### config.mk
export PLATFORM = ihp-sg13g2
export DESIGN_NAME = csr_row_scheduler
export DESIGN_NICKNAME = d
export VERILOG_FILES = /design/src/rtl/csr_row_scheduler.sv
export SDC_FILE = /design/constraint.sdc
export NUM_CORES = 1
export LEC_CHECK = 0
export BUFFER_PORTS_ARGS = -buffer_cell sg13g2_buf_1
export CORE_ASPECT_RATIO = 0.9
export CORE_MARGIN = 22
export CORE_UTILIZATION = 45
export CTS_CLUSTER_SIZE = 5
export DETAILED_ROUTE_END_ITERATION = 12
export MAX_ROUTING_LAYER = Metal4
export PLACE_DENSITY = 0.72
export RECOVER_POWER = 100
export SYNTH_ARGS = -nofsm -noshare
export SYNTH_HDL_FRONTEND = slang
export SYNTH_SLANG_ARGS = --single-unit
### constraint.sdc
create_clock -name clk -period 4.4 [get_ports clk]
set_clock_uncertainty 0.2 [all_clocks]
set_input_delay 0.88 -clock clk [delete_from_list [all_inputs] [get_ports clk]]
set_output_delay 0.88 -clock clk [all_outputs]
set_load 0.005 [all_outputs]
### src/rtl/csr_row_scheduler.sv
// csr_row_scheduler
// Walks the CSR row-pointer array of a sparse operand and issues one nonzero
// index per downstream handshake. Each output row is framed with nz_first /
// nz_last on the issued indices and closed with a row_commit pulse (flagged
// row_empty when the row held no nonzeros).
//
// Handshake (nz_*): a nonzero transfers on a rising clk edge where
// nz_valid && nz_ready. Once nz_valid is raised, nz_valid, nz_addr, nz_first
// and nz_last stay constant until that transfer happens; nz_valid never
// depends on nz_ready. Only abort or reset can withdraw an offered index.
//
// Row-pointer RAM: rp_rd/rp_addr in one cycle, rp_data is sampled in the
// following cycle. row_ptr[r+1] becomes the begin pointer of row r+1, so
// every row-pointer entry is read exactly once per traversal.
module csr_row_scheduler #(
  parameter int ADDR_W = 11,
  parameter int ROW_W  = 8
) (
  input  logic              clk,
  input  logic              reset,
  input  logic              start,
  input  logic              abort,
  input  logic [ROW_W-1:0]  num_rows,
  output logic              rp_rd,
  output logic [ROW_W:0]    rp_addr,
  input  logic [ADDR_W-1:0] rp_data,
  output logic              nz_valid,
  input  logic              nz_ready,
  output logic [ADDR_W-1:0] nz_addr,
  output logic              nz_first,
  output logic              nz_last,
  output logic [ROW_W-1:0]  row_idx,
  output logic              row_commit,
  output logic              row_empty,
  output logic              busy,
  output logic              done,
  output logic              err
);

  typedef enum logic [2:0] {
    S_IDLE   = 3'd0,
    S_RD0    = 3'd1,
    S_LAT0   = 3'd2,
    S_RDN    = 3'd3,
    S_LATN   = 3'd4,
    S_ISSUE  = 3'd5,
    S_COMMIT = 3'd6,
    S_DONE   = 3'd7
  } state_t;

  state_t state;
  state_t state_nxt;

  logic [ROW_W-1:0]  rows_q;   // latched row count for this traversal
  logic [ROW_W-1:0]  row_q;    // row currently being walked
  logic [ADDR_W-1:0] beg_ptr;  // row_ptr[row_q]
  logic [ADDR_W-1:0] end_ptr;  // row_ptr[row_q+1]
  logic [ADDR_W-1:0] nz_ptr;   // next nonzero to offer downstream
  logic              err_q;

  logic              start_ok;
  logic              ptr_last;
  logic              last_row;
  logic              row_has_nz;
  logic [ROW_W:0]    next_rp_addr;

  // A start is taken only from IDLE, and never in the same cycle as abort.
  assign start_ok     = (state == S_IDLE) && start && !abort;
  // Modulo-2^ADDR_W increment: the index one past nz_ptr closes the row.
  assign ptr_last     = ((nz_ptr + ADDR_W'(1)) == end_ptr);
  assign last_row     = (row_q == (rows_q - ROW_W'(1)));
  // Only a strictly increasing pointer pair describes a row with nonzeros.
  assign row_has_nz   = (rp_data > beg_ptr);
  assign next_rp_addr = {1'b0, row_q} + (ROW_W+1)'(1);

  assign busy    = (state != S_IDLE);
  assign row_idx = row_q;
  assign err     = err_q;

  // State register.
  always_ff @(posedge clk or posedge reset) begin
    if (reset) begin
      state <= S_IDLE;
    end else begin
      state <= state_nxt;
    end
  end

  // Next-state decode and all Moore outputs; abort overrides every transition.
  always_comb begin
    state_nxt  = state;
    rp_rd      = 1'b0;
    rp_addr    = '0;
    nz_valid   = 1'b0;
    nz_addr    = '0;
    nz_first   = 1'b0;
    nz_last    = 1'b0;
    row_commit = 1'b0;
    row_empty  = 1'b0;
    done       = 1'b0;
    case (state)
      S_IDLE: begin
        if (start) begin
          state_nxt = (num_rows == '0) ? S_DONE : S_RD0;
        end
      end
      S_RD0: begin
        rp_rd     = 1'b1;
        rp_addr   = '0;
        state_nxt = S_LAT0;
      end
      S_LAT0: begin
        state_nxt = S_RDN;
      end
      S_RDN: begin
        rp_rd     = 1'b1;
        rp_addr   = next_rp_addr;
        state_nxt = S_LATN;
      end
      S_LATN: begin
        state_nxt = row_has_nz ? S_ISSUE : S_COMMIT;
      end
      S_ISSUE: begin
        nz_valid = 1'b1;
        nz_addr  = nz_ptr;
        nz_first = (nz_ptr == beg_ptr);
        nz_last  = ptr_last;
        if (nz_ready && ptr_last) begin
          state_nxt = S_COMMIT;
        end
      end
      S_COMMIT: begin
        row_commit = 1'b1;
        // Equal pointers (empty) and reversed pointers (err) both carry no data.
        row_empty  = (end_ptr <= beg_ptr);
        state_nxt  = last_row ? S_DONE : S_RDN;
      end
      S_DONE: begin
        done      = 1'b1;
        state_nxt = S_IDLE;
      end
      default: begin
        state_nxt = S_IDLE;
      end
    endcase
    if (abort) begin
      state_nxt = S_IDLE;
    end
  end

  // Traversal datapath: row counter, row pointers, issue pointer, sticky err.
  always_ff @(posedge clk or posedge reset) begin
    if (reset) begin
      rows_q  <= '0;
      row_q   <= '0;
      beg_ptr <= '0;
      end_ptr <= '0;
      nz_ptr  <= '0;
      err_q   <= 1'b0;
    end else if (!abort) begin
      case (state)
        S_IDLE: begin
          if (start_ok) begin
            rows_q <= num_rows;
            row_q  <= '0;
            err_q  <= 1'b0;
          end
        end
        S_LAT0: begin
          beg_ptr <= rp_data;
        end
        S_LATN: begin
          end_ptr <= rp_data;
          nz_ptr  <= beg_ptr;
          if (rp_data < beg_ptr) begin
            err_q <= 1'b1;
          end
        end
        S_ISSUE: begin
          if (nz_ready) begin
            nz_ptr <= nz_ptr + ADDR_W'(1);
          end
        end
        S_COMMIT: begin
          beg_ptr <= end_ptr;
          if (!last_row) begin
            row_q <= row_q + ROW_W'(1);
          end
        end
        default: begin
        end
      endcase
    end
  end

endmodule

==> results.yml, run 1 <==
run_status:
  status: "finished, final reports clean"
synth:
  yosysTopAreaCell: "dfrbpq_1"
  synth_area_um2: 7130
  synth_cells: 515
  synthXorXnorAreaFrac_pct: 5.30
  ys_ff_latch: 53
  yosysMostFrequentCell: "dfrbpq_1"
  synthFlopType: "dfrbpq_1"
  syn_area_per_cell_um2: 13.8
  netlist.area_leader.share_pct: 36.4
  synth-compound-area-share_pct: 16.4
  yosys-top-cells-count: "53 x dfrbpq_1, 50 x o21ai_1, 44 x nor2_1"
  synth-seq-area-share_pct: 36.4
  synth.net_count: 539
  synth_mux_area_share_pct: 7.64
  synth_comb_area_leader: "simple AND/OR/NAND/NOR gates"
  synth_cell_types: 31
  synth.area.top_cells: "dfrbpq_1 36%, mux2_1 7.6%, o21ai_1 6.4%"
  ys_warn_count: 1
  synthSimpleGateAreaFrac_pct: 26.6
worst_setup_path:
  cp_max_fo: 7
  worst_r2r_endpoint: "row_idx[5]"
  r2r_start: "rows_q[0]"
  reg2reg_slack_ps: 2370
  critical_path.endpoint_type: "output pin"
  worstPathArrival_ps: 1710
  cp-start-kind: "flip-flop"
  rr_worst_depth: 8
  worstSetupPathType: "flip-flop to output pin"
  cp.required_ps: 3320
hold_path:
  holdPathStages: 2
  min_to: "err"
  worstHoldStart: "err"
  hold_class: "flip-flop to flip-flop"
pwr:
  totalPowerFinal_mw: 1.81
  ir_drop_mv: 2.95
  leakagePower_nw: 523
  p_per_area_nw_per_um2: 240
placed_design:
  dpl_worst_slack_ps: 1940
  port-buffer-count: 60
  dp_cells: 561
  dpl.hpwl_um: 12200
  place_congestion: 0.636
  place_area_um2: 7400
floorplan:
  io_pins: 61
  die_w_um: 177
  rows: 31
  core_um2: 15500
  dieArea_um2: 28900
  start_util_pct: 45.9
  taps: 0
  die_h_um: 163
global_routing:
  grt_max_degree: 9
  grt_use_total_pct: 10.0
  grt_pass1_vias: 3660
  use_metal2_pct: 17.7
  antenna_found_initial: 0
  use_metal4_pct: 0.160
  overflow: 0
  grt-busiest-layer: "Metal2"
  use_metal3_pct: 11.7
  grt_first_pass_wirelength_um: 23900
final_layout:
  fillCellCount: 948
  seq_area_um2: 2600
  final_area_um2: 7550
  num_antenna_cells: 0
  nets: 596
  multi_input_area_um2: 3980
  area_delta_synth_final_pct: 5.93
  final_core_util_pct: 48.6
  drive_gt1_share_pct: 1.75
  final_cells: 573
clock_network:
  cts_resized: 0
  postCtsSetupBuffers: 0
  clk_path_buf_depth: 2
  ctsHoldBuffers: 0
  numCtsBuffers: 9
  clk_pin_slew_ps: 50
  h-tree-depth: 3
  root_buffer: "buf_4"
  cts_sinks: 53
  cts_tree: "done"
  clk_latency_ps: 240
sta:
  fin_crit_ps: 2790
  fmax_ghz: 0.359
  drv_fanout: 0
  rsz0062_at_grt: "no"
  slew_viol_final: 0
  tns_ps: 0
  setup_violations: 0
  hold_slack_ps: 105
  hold_viol: 0
  slew_headroom_pct: 85.6
  setup_ws_ps: 1610
  fin_crit_sh_pct: 63.4
  tightest_slew_ps: 362
route:
  drt-total-wl_um: 15000
  drt_iter0_markers: 176
  post-route-drc-count: 0
  vias: 3654
  viasPerCell: 6.38
  drt_pass1_iterations: 4
  antenna_left: 0
  wl_per_cell_um: 26.1
run:
  cap_violations: 0
worst max-delay path by stage:
stage	start	end	depth (start not counted)
6_report	nz_ptr[2]	nz_last	7
5_1_grt	nz_ptr[1]	nz_last	7
4_1_cts	state[2]	nz_addr[4]	7
3_5_place_dp	state[2]	nz_addr[4]	7
3_3_place_gp	state[2]	nz_addr[4]	7
2_1_floorplan	reset	beg_ptr[0]	1
routing by layer:
layer,up-vias,wire [um]
Metal4,0,482
Metal2,1642,7490
Metal1,1922,-
Metal3,90,6980
Metal5,-,0
state kept, by name (all words and copies together), names as in the netlist:
| signal | flops |
|---|---|
| rows_q | 8 |
| row_idx | 8 |
| err | 1 |
| end_ptr | 11 |
| state | 3 |
| nz_ptr | 11 |
| beg_ptr | 11 |
cells by family after synthesis:
kind of cell    count (synthesis)
flops                          53
simple gates                  213
mux                            30
xor+xnor                       26
compound gates                118
buf+inv                        75
layout make-up:
type / instances / share of cell area (%)
Clock buffer: 9 / 1.73
Timing Repair Buffer: 91 / 8.75
Sequential cell: 53 / 34.4
Multi-Input combinational cell: 387 / 52.7
Clock inverter: 3 / 0.216
Inverter: 30 / 2.16
cells in the final DEF (no fill, tap or decap), types with 10 or more instances in the layout:
cell and instances:
nor2_1 45, dfrbpq_1 53, nand2_1 38, xor2_1 13
a21oi_1 40, nor2b_1 25, inv_1 33, xnor2_1 13
o21ai_1 50, mux2_1 30, a22oi_1 10, nand4_1 10
nor3_1 12, nand2b_1 24, buf_1 91, and2_1 11
nand3_1 16
power by group:
group | switching, mW | internal (mW)
combinational | 0.305 | 0.285
sequential | 0.169 | 0.869
clock | 0.108 | 0.0776
worst max-delay path: stages, from the launching register on:
cell	delay, ps
dfrbpq_1	270
nand3_1	280
nor2_1	310
mux2_1	220
nand4_1	50
nand3_1	140
nor2_1	100
buf_1	100
Power figures use the tool's default switching activity.
==> inputs of run 2 (changes only) <==
PLACE_DENSITY = 0.75   (was 0.72)
clock period = 2.4 ns   (was 4.4 ns; I/O delays follow)
==> results.yml, run 2 (same netlist as run 1, synthesis figures left out) <==
placed_design:
  dpl.hpwl_um: 12300
  port-buffer-count: 60
  dpl_worst_slack_ps: 417
  place_congestion: 0.600
global_routing:
  grt_use_total_pct: 10.1
  overflow: 0
  antenna_found_initial: 0
  grt_first_pass_wirelength_um: 24100
  grt_pass1_vias: 3725
  grt_max_degree: 9
pwr:
  ir_drop_mv: 6.02
  switching_share_pct: 32.5
  leakagePower_nw: 528
  pwr-share-clk_pct: 10.3
  p_comb_share_pct: 33.2
  p_per_area_nw_per_um2: 443
  power.share.sequential_pct: 56.5
  p_int_mw: 2.26
  switchingPower_mw: 1.09
floorplan:
  die_w_um: 177
  dieArea_um2: 28900
  taps: 0
  core_um2: 15500
  die_h_um: 163
  io_pins: 61
  rows: 31
  start_util_pct: 45.9
route:
  vias: 3742
  antenna_left: 0
  drt-total-wl_um: 15200
  metal2_length_um: 7800
  dr_wl_metal4_um: 620
  wl_per_cell_um: 26.4
  post-route-drc-count: 0
  wl_metal3_um: 6760
  viasPerCell: 6.50
  drt_pass1_iterations: 5
  drt_iter0_markers: 245
sta:
  tns_ps: 0
  setup_ws_ps: 142
  setup_violations: 0
  drv_fanout: 0
  hold_viol: 0
  slew_headroom_pct: 86.5
  tightest_slew_ps: 338
  fin_crit_sh_pct: 94.1
  fmax_ghz: 0.443
  slew_viol_final: 0
  rsz0062_at_grt: "no"
  fin_crit_ps: 2260
worst_setup_path:
  reg2reg_slack_ps: 480
  rr_worst_depth: 8
  cp-start-kind: "flip-flop"
  path_cells: "nand3_1, nor2_2, mux2_1, nand4_1, nand3_1, nor2_1, buf_1"
  cp_max_fo: 8
  r2r_start: "rows_q[0]"
  slowest_delay_ps: 290
  worst-path-stages: 7
  critical_path.endpoint_type: "output pin"
  worstSetupPathType: "flip-flop to output pin"
  cp.required_ps: 1720
  path_delay_family: "simple AND/OR/NAND/NOR gates"
  worstPathArrival_ps: 1580
  worstPathBufferInverterCount: 1
  cp_slowest_cell: "nand3_1"
  crit_start: "nz_ptr[1]"
  cp_common_cell: "nand3_1"
  worst_r2r_endpoint: "row_idx[4]"
run_status:
  status: "finished, final reports clean"
final_layout:
  drive_gt1_share_pct: 2.26
  top_regs: "beg_ptr x11, end_ptr x11, nz_ptr x11"
  final_cell_mix: "94 x buf_1, 51 x dfrbpq_1, 50 x o21ai_1"
  final_core_util_pct: 48.8
  area_delta_synth_final_pct: 6.34
  nets: 599
  fillCellCount: 925
  num_antenna_cells: 0
  final_common_cell: "buf_1"
clock_network:
  cts_sinks: 53
  cts_tree: "done"
  h-tree-depth: 3
  root_buffer: "buf_4"
  ctsHoldBuffers: 0
  clk_latency_ps: 240
  clk_path_buf_depth: 2
  postCtsSetupBuffers: 0
  cts_resized: 0
  numCtsBuffers: 9
  clk_pin_slew_ps: 50
hold_path:
  worstHoldStart: "err"
  holdPathStages: 2
  hold_class: "flip-flop to flip-flop"
  min_to: "err"
run:
  cap_violations: 0
run 2: worst max-delay path by stage:
stage	end	slack, ps
final	nz_last	140
after global routing	row_empty	20
after CTS	row_empty	140
after detailed placement	row_empty	420
after global placement	nz_last	500
after floorplan	beg_ptr[0]	580
run 2: per-stage QoR:
| stage | instance area [um2] | power (mW) | std cells | hold slack [ps] |
|---|---|---|---|---|
| final | 7580 | 3.35 | 576 | 98.9 |
| after global routing | 7580 | 3.54 | 576 | 141 |
| after CTS | 7570 | 3.34 | 576 | 107 |
| after detailed placement | 7430 | 3.00 | 564 | 78.3 |
| after global placement | 7430 | 2.96 | 564 | 81.2 |
| after floorplan | 7130 | 2.73 | 515 | 70.2 |
run 2: layer usage:
metal / part of all wire [%] / track usage (%)
Metal4: 4.1 / 0.160
Metal3: 45 / 11.6
Metal2: 51 / 18.1
Metal5: 0 / -
run 2: area by class of cell:
type,instances,area [um2],area share (%)
multi-input cells,387,3980,52.6
clock inverters,3,16.3,0.216
flip-flops and latches,53,2600,34.3
clock buffers,9,131,1.72
repair buffers,94,682,9.00
inverters,30,163,2.16
run 2: power by group through the flow:
stage | clock [mW] | combinational [mW] | sequential, mW
6_report | 0.345 | 1.11 | 1.90
3_5_place_dp | 0 | 1.09 | 1.91
5_1_grt | 0.383 | 1.23 | 1.93
4_1_cts | 0.352 | 1.10 | 1.89
3_3_place_gp | 0 | 1.06 | 1.90
2_1_floorplan | 0 | 1.02 | 1.71
run 2: worst min-delay path, cell delays in order, from the launching register on:
cell and delay, ps:
dfrbpq_1 190, nand2_1 30, o21ai_1 50
==> inputs of run 3 (changes only) <==
BUFFER_PORTS_ARGS = unset   (was -buffer_cell sg13g2_buf_1)
DONT_BUFFER_PORTS = 1   (was unset)
PLACE_DENSITY = 0.7   (was 0.75)
==> results.yml, run 3 (same netlist as run 1, synthesis figures left out) <==
floorplan:
  core_um2: 15500
  io_pins: 61
  dieArea_um2: 28900
  start_util_pct: 45.9
  die_w_um: 177
  die_h_um: 163
  taps: 0
  rows: 31
run:
  cap_violations: 0
route:
  post-route-drc-count: 0
  drt_pass1_iterations: 5
  vias: 3590
  drt_iter0_markers: 142
  antenna_left: 0
  drt-total-wl_um: 15000
  wl_per_cell_um: 29.2
  viasPerCell: 6.96
final_layout:
  area_delta_synth_final_pct: 0.204
  nets: 539
  seq_area_um2: 2600
  num_antenna_cells: 0
  drive_gt1_share_pct: 2.33
  final_cell_mix: "53 x dfrbpq_1, 50 x o21ai_1, 44 x nor2_1"
  fillCellCount: 946
  multi_input_area_um2: 3980
  final_cells: 516
  top_regs: "beg_ptr x11, end_ptr x11, nz_ptr x11"
  final_common_cell: "dfrbpq_1"
worst_setup_path:
  cp_common_cell: "a221oi_1"
  critical_path.endpoint_type: "output pin"
  slowest_delay_ps: 280
  crit_start: "beg_ptr[5]"
  cp-start-kind: "flip-flop"
  cp_slowest_cell: "a221oi_1"
  worst_r2r_endpoint: "row_idx[5]"
  r2r_start: "rows_q[0]"
  cp_max_fo: 5
  rr_worst_depth: 8
  worstSetupPathType: "flip-flop to output pin"
  reg2reg_slack_ps: 550
  path_cells: "inv_1, a221oi_1, nand3b_1, a21o_1, a221oi_1, o21ai_1, a21oi_1"
  crit_path_end: "row_empty"
  worstPathArrival_ps: 1590
  cp.required_ps: 1720
pwr:
  p_comb_share_pct: 32.3
  power.share.sequential_pct: 57.2
  leakagePower_nw: 551
  ir_drop_mv: 3.57
  switching_share_pct: 32.5
  p_int_mw: 2.25
  p_per_area_nw_per_um2: 467
  switchingPower_mw: 1.08
  pwr-share-clk_pct: 10.4
clock_network:
  clk_latency_ps: 240
  clk_pin_slew_ps: 60
  cts_resized: 0
  h-tree-depth: 3
  postCtsSetupBuffers: 0
  ctsHoldBuffers: 0
  cts_sinks: 53
  clk_path_buf_depth: 2
  root_buffer: "buf_4"
  numCtsBuffers: 9
  cts_tree: "done"
placed_design:
  dpl.hpwl_um: 12300
  dp_cells: 504
  port-buffer-count: 0
  place_congestion: 0.619
sta:
  drv_fanout: 0
  slew_headroom_pct: 88.3
  fin_crit_ps: 2270
  fin_crit_sh_pct: 94.5
  tns_ps: 0
  hold_viol: 0
  tightest_slew_ps: 294
  fmax_ghz: 0.441
  setup_violations: 0
  rsz0062_at_grt: "no"
  slew_viol_final: 0
hold_path:
  hold_class: "flip-flop to flip-flop"
global_routing:
  grt_use_total_pct: 9.93
  grt_pass1_vias: 3521
  grt_first_pass_wirelength_um: 23400
  overflow: 0
  grt_max_degree: 9
  antenna_found_initial: 0
run_status:
  status: "finished, final reports clean"
==> run 3: power groups by stage <==
stage	registers, mW	clock network [mW]	logic (mW)
detailed placement	1.92	0	1.05
floorplan	1.71	0	1.02
global placement	1.91	0	1.02
CTS	1.90	0.352	1.06
finish	1.91	0.348	1.08
global route	1.94	0.383	1.19
==> run 3: area by class of cell <==
type | count | area share (%)
clock inverters | 3 | 0.229
multi-input cells | 387 | 55.8
flip-flops and latches | 53 | 36.4
clock buffers | 9 | 1.83
inverters | 30 | 2.29
repair buffers | 34 | 3.48
==> run 3: layer usage <==
metal	vias to the layer above	wire length, um	global-route usage [%]
Metal3	130	6930	11.7
Metal5	-	0	-
Metal2	1659	7600	17.6
Metal4	0	519	0.0160
Metal1	1801	-	-
==> run 3: per-stage QoR <==
stage / power (mW) / hold slack, ps / cell area (um2) / util, % / setup slack (ps)
2_1_floorplan: 2.73 / 70.2 / 7130 / - / 584
3_3_place_gp: 2.93 / 116 / 6990 / 45.0 / 526
3_5_place_dp: 2.98 / 118 / 6990 / 45.0 / 417
4_1_cts: 3.32 / 133 / 7140 / 46.0 / 134
5_1_grt: 3.51 / 134 / 7140 / 46.0 / 15.0
6_report: 3.33 / 121 / 7140 / 46.0 / 132
==> run 3: critical path, delay by kind of cell, from the launching register on <==
kind	cells	cell delay, ps
buffers and inverters	1	100
flip-flops	1	250
AO/OA/AOI/OAI	5	870
AND/OR/NAND/NOR	1	130
==> run 3: worst min path at each step <==
stage	start	end	slack [ps]	depth (start not counted)
after CTS	err	err	130	2
after global placement	err	err	120	2
after floorplan	err	err	70	2
after global routing	rp_data[3]	end_ptr[3]	130	1
after detailed placement	err	err	120	2
final	err	err	120	2
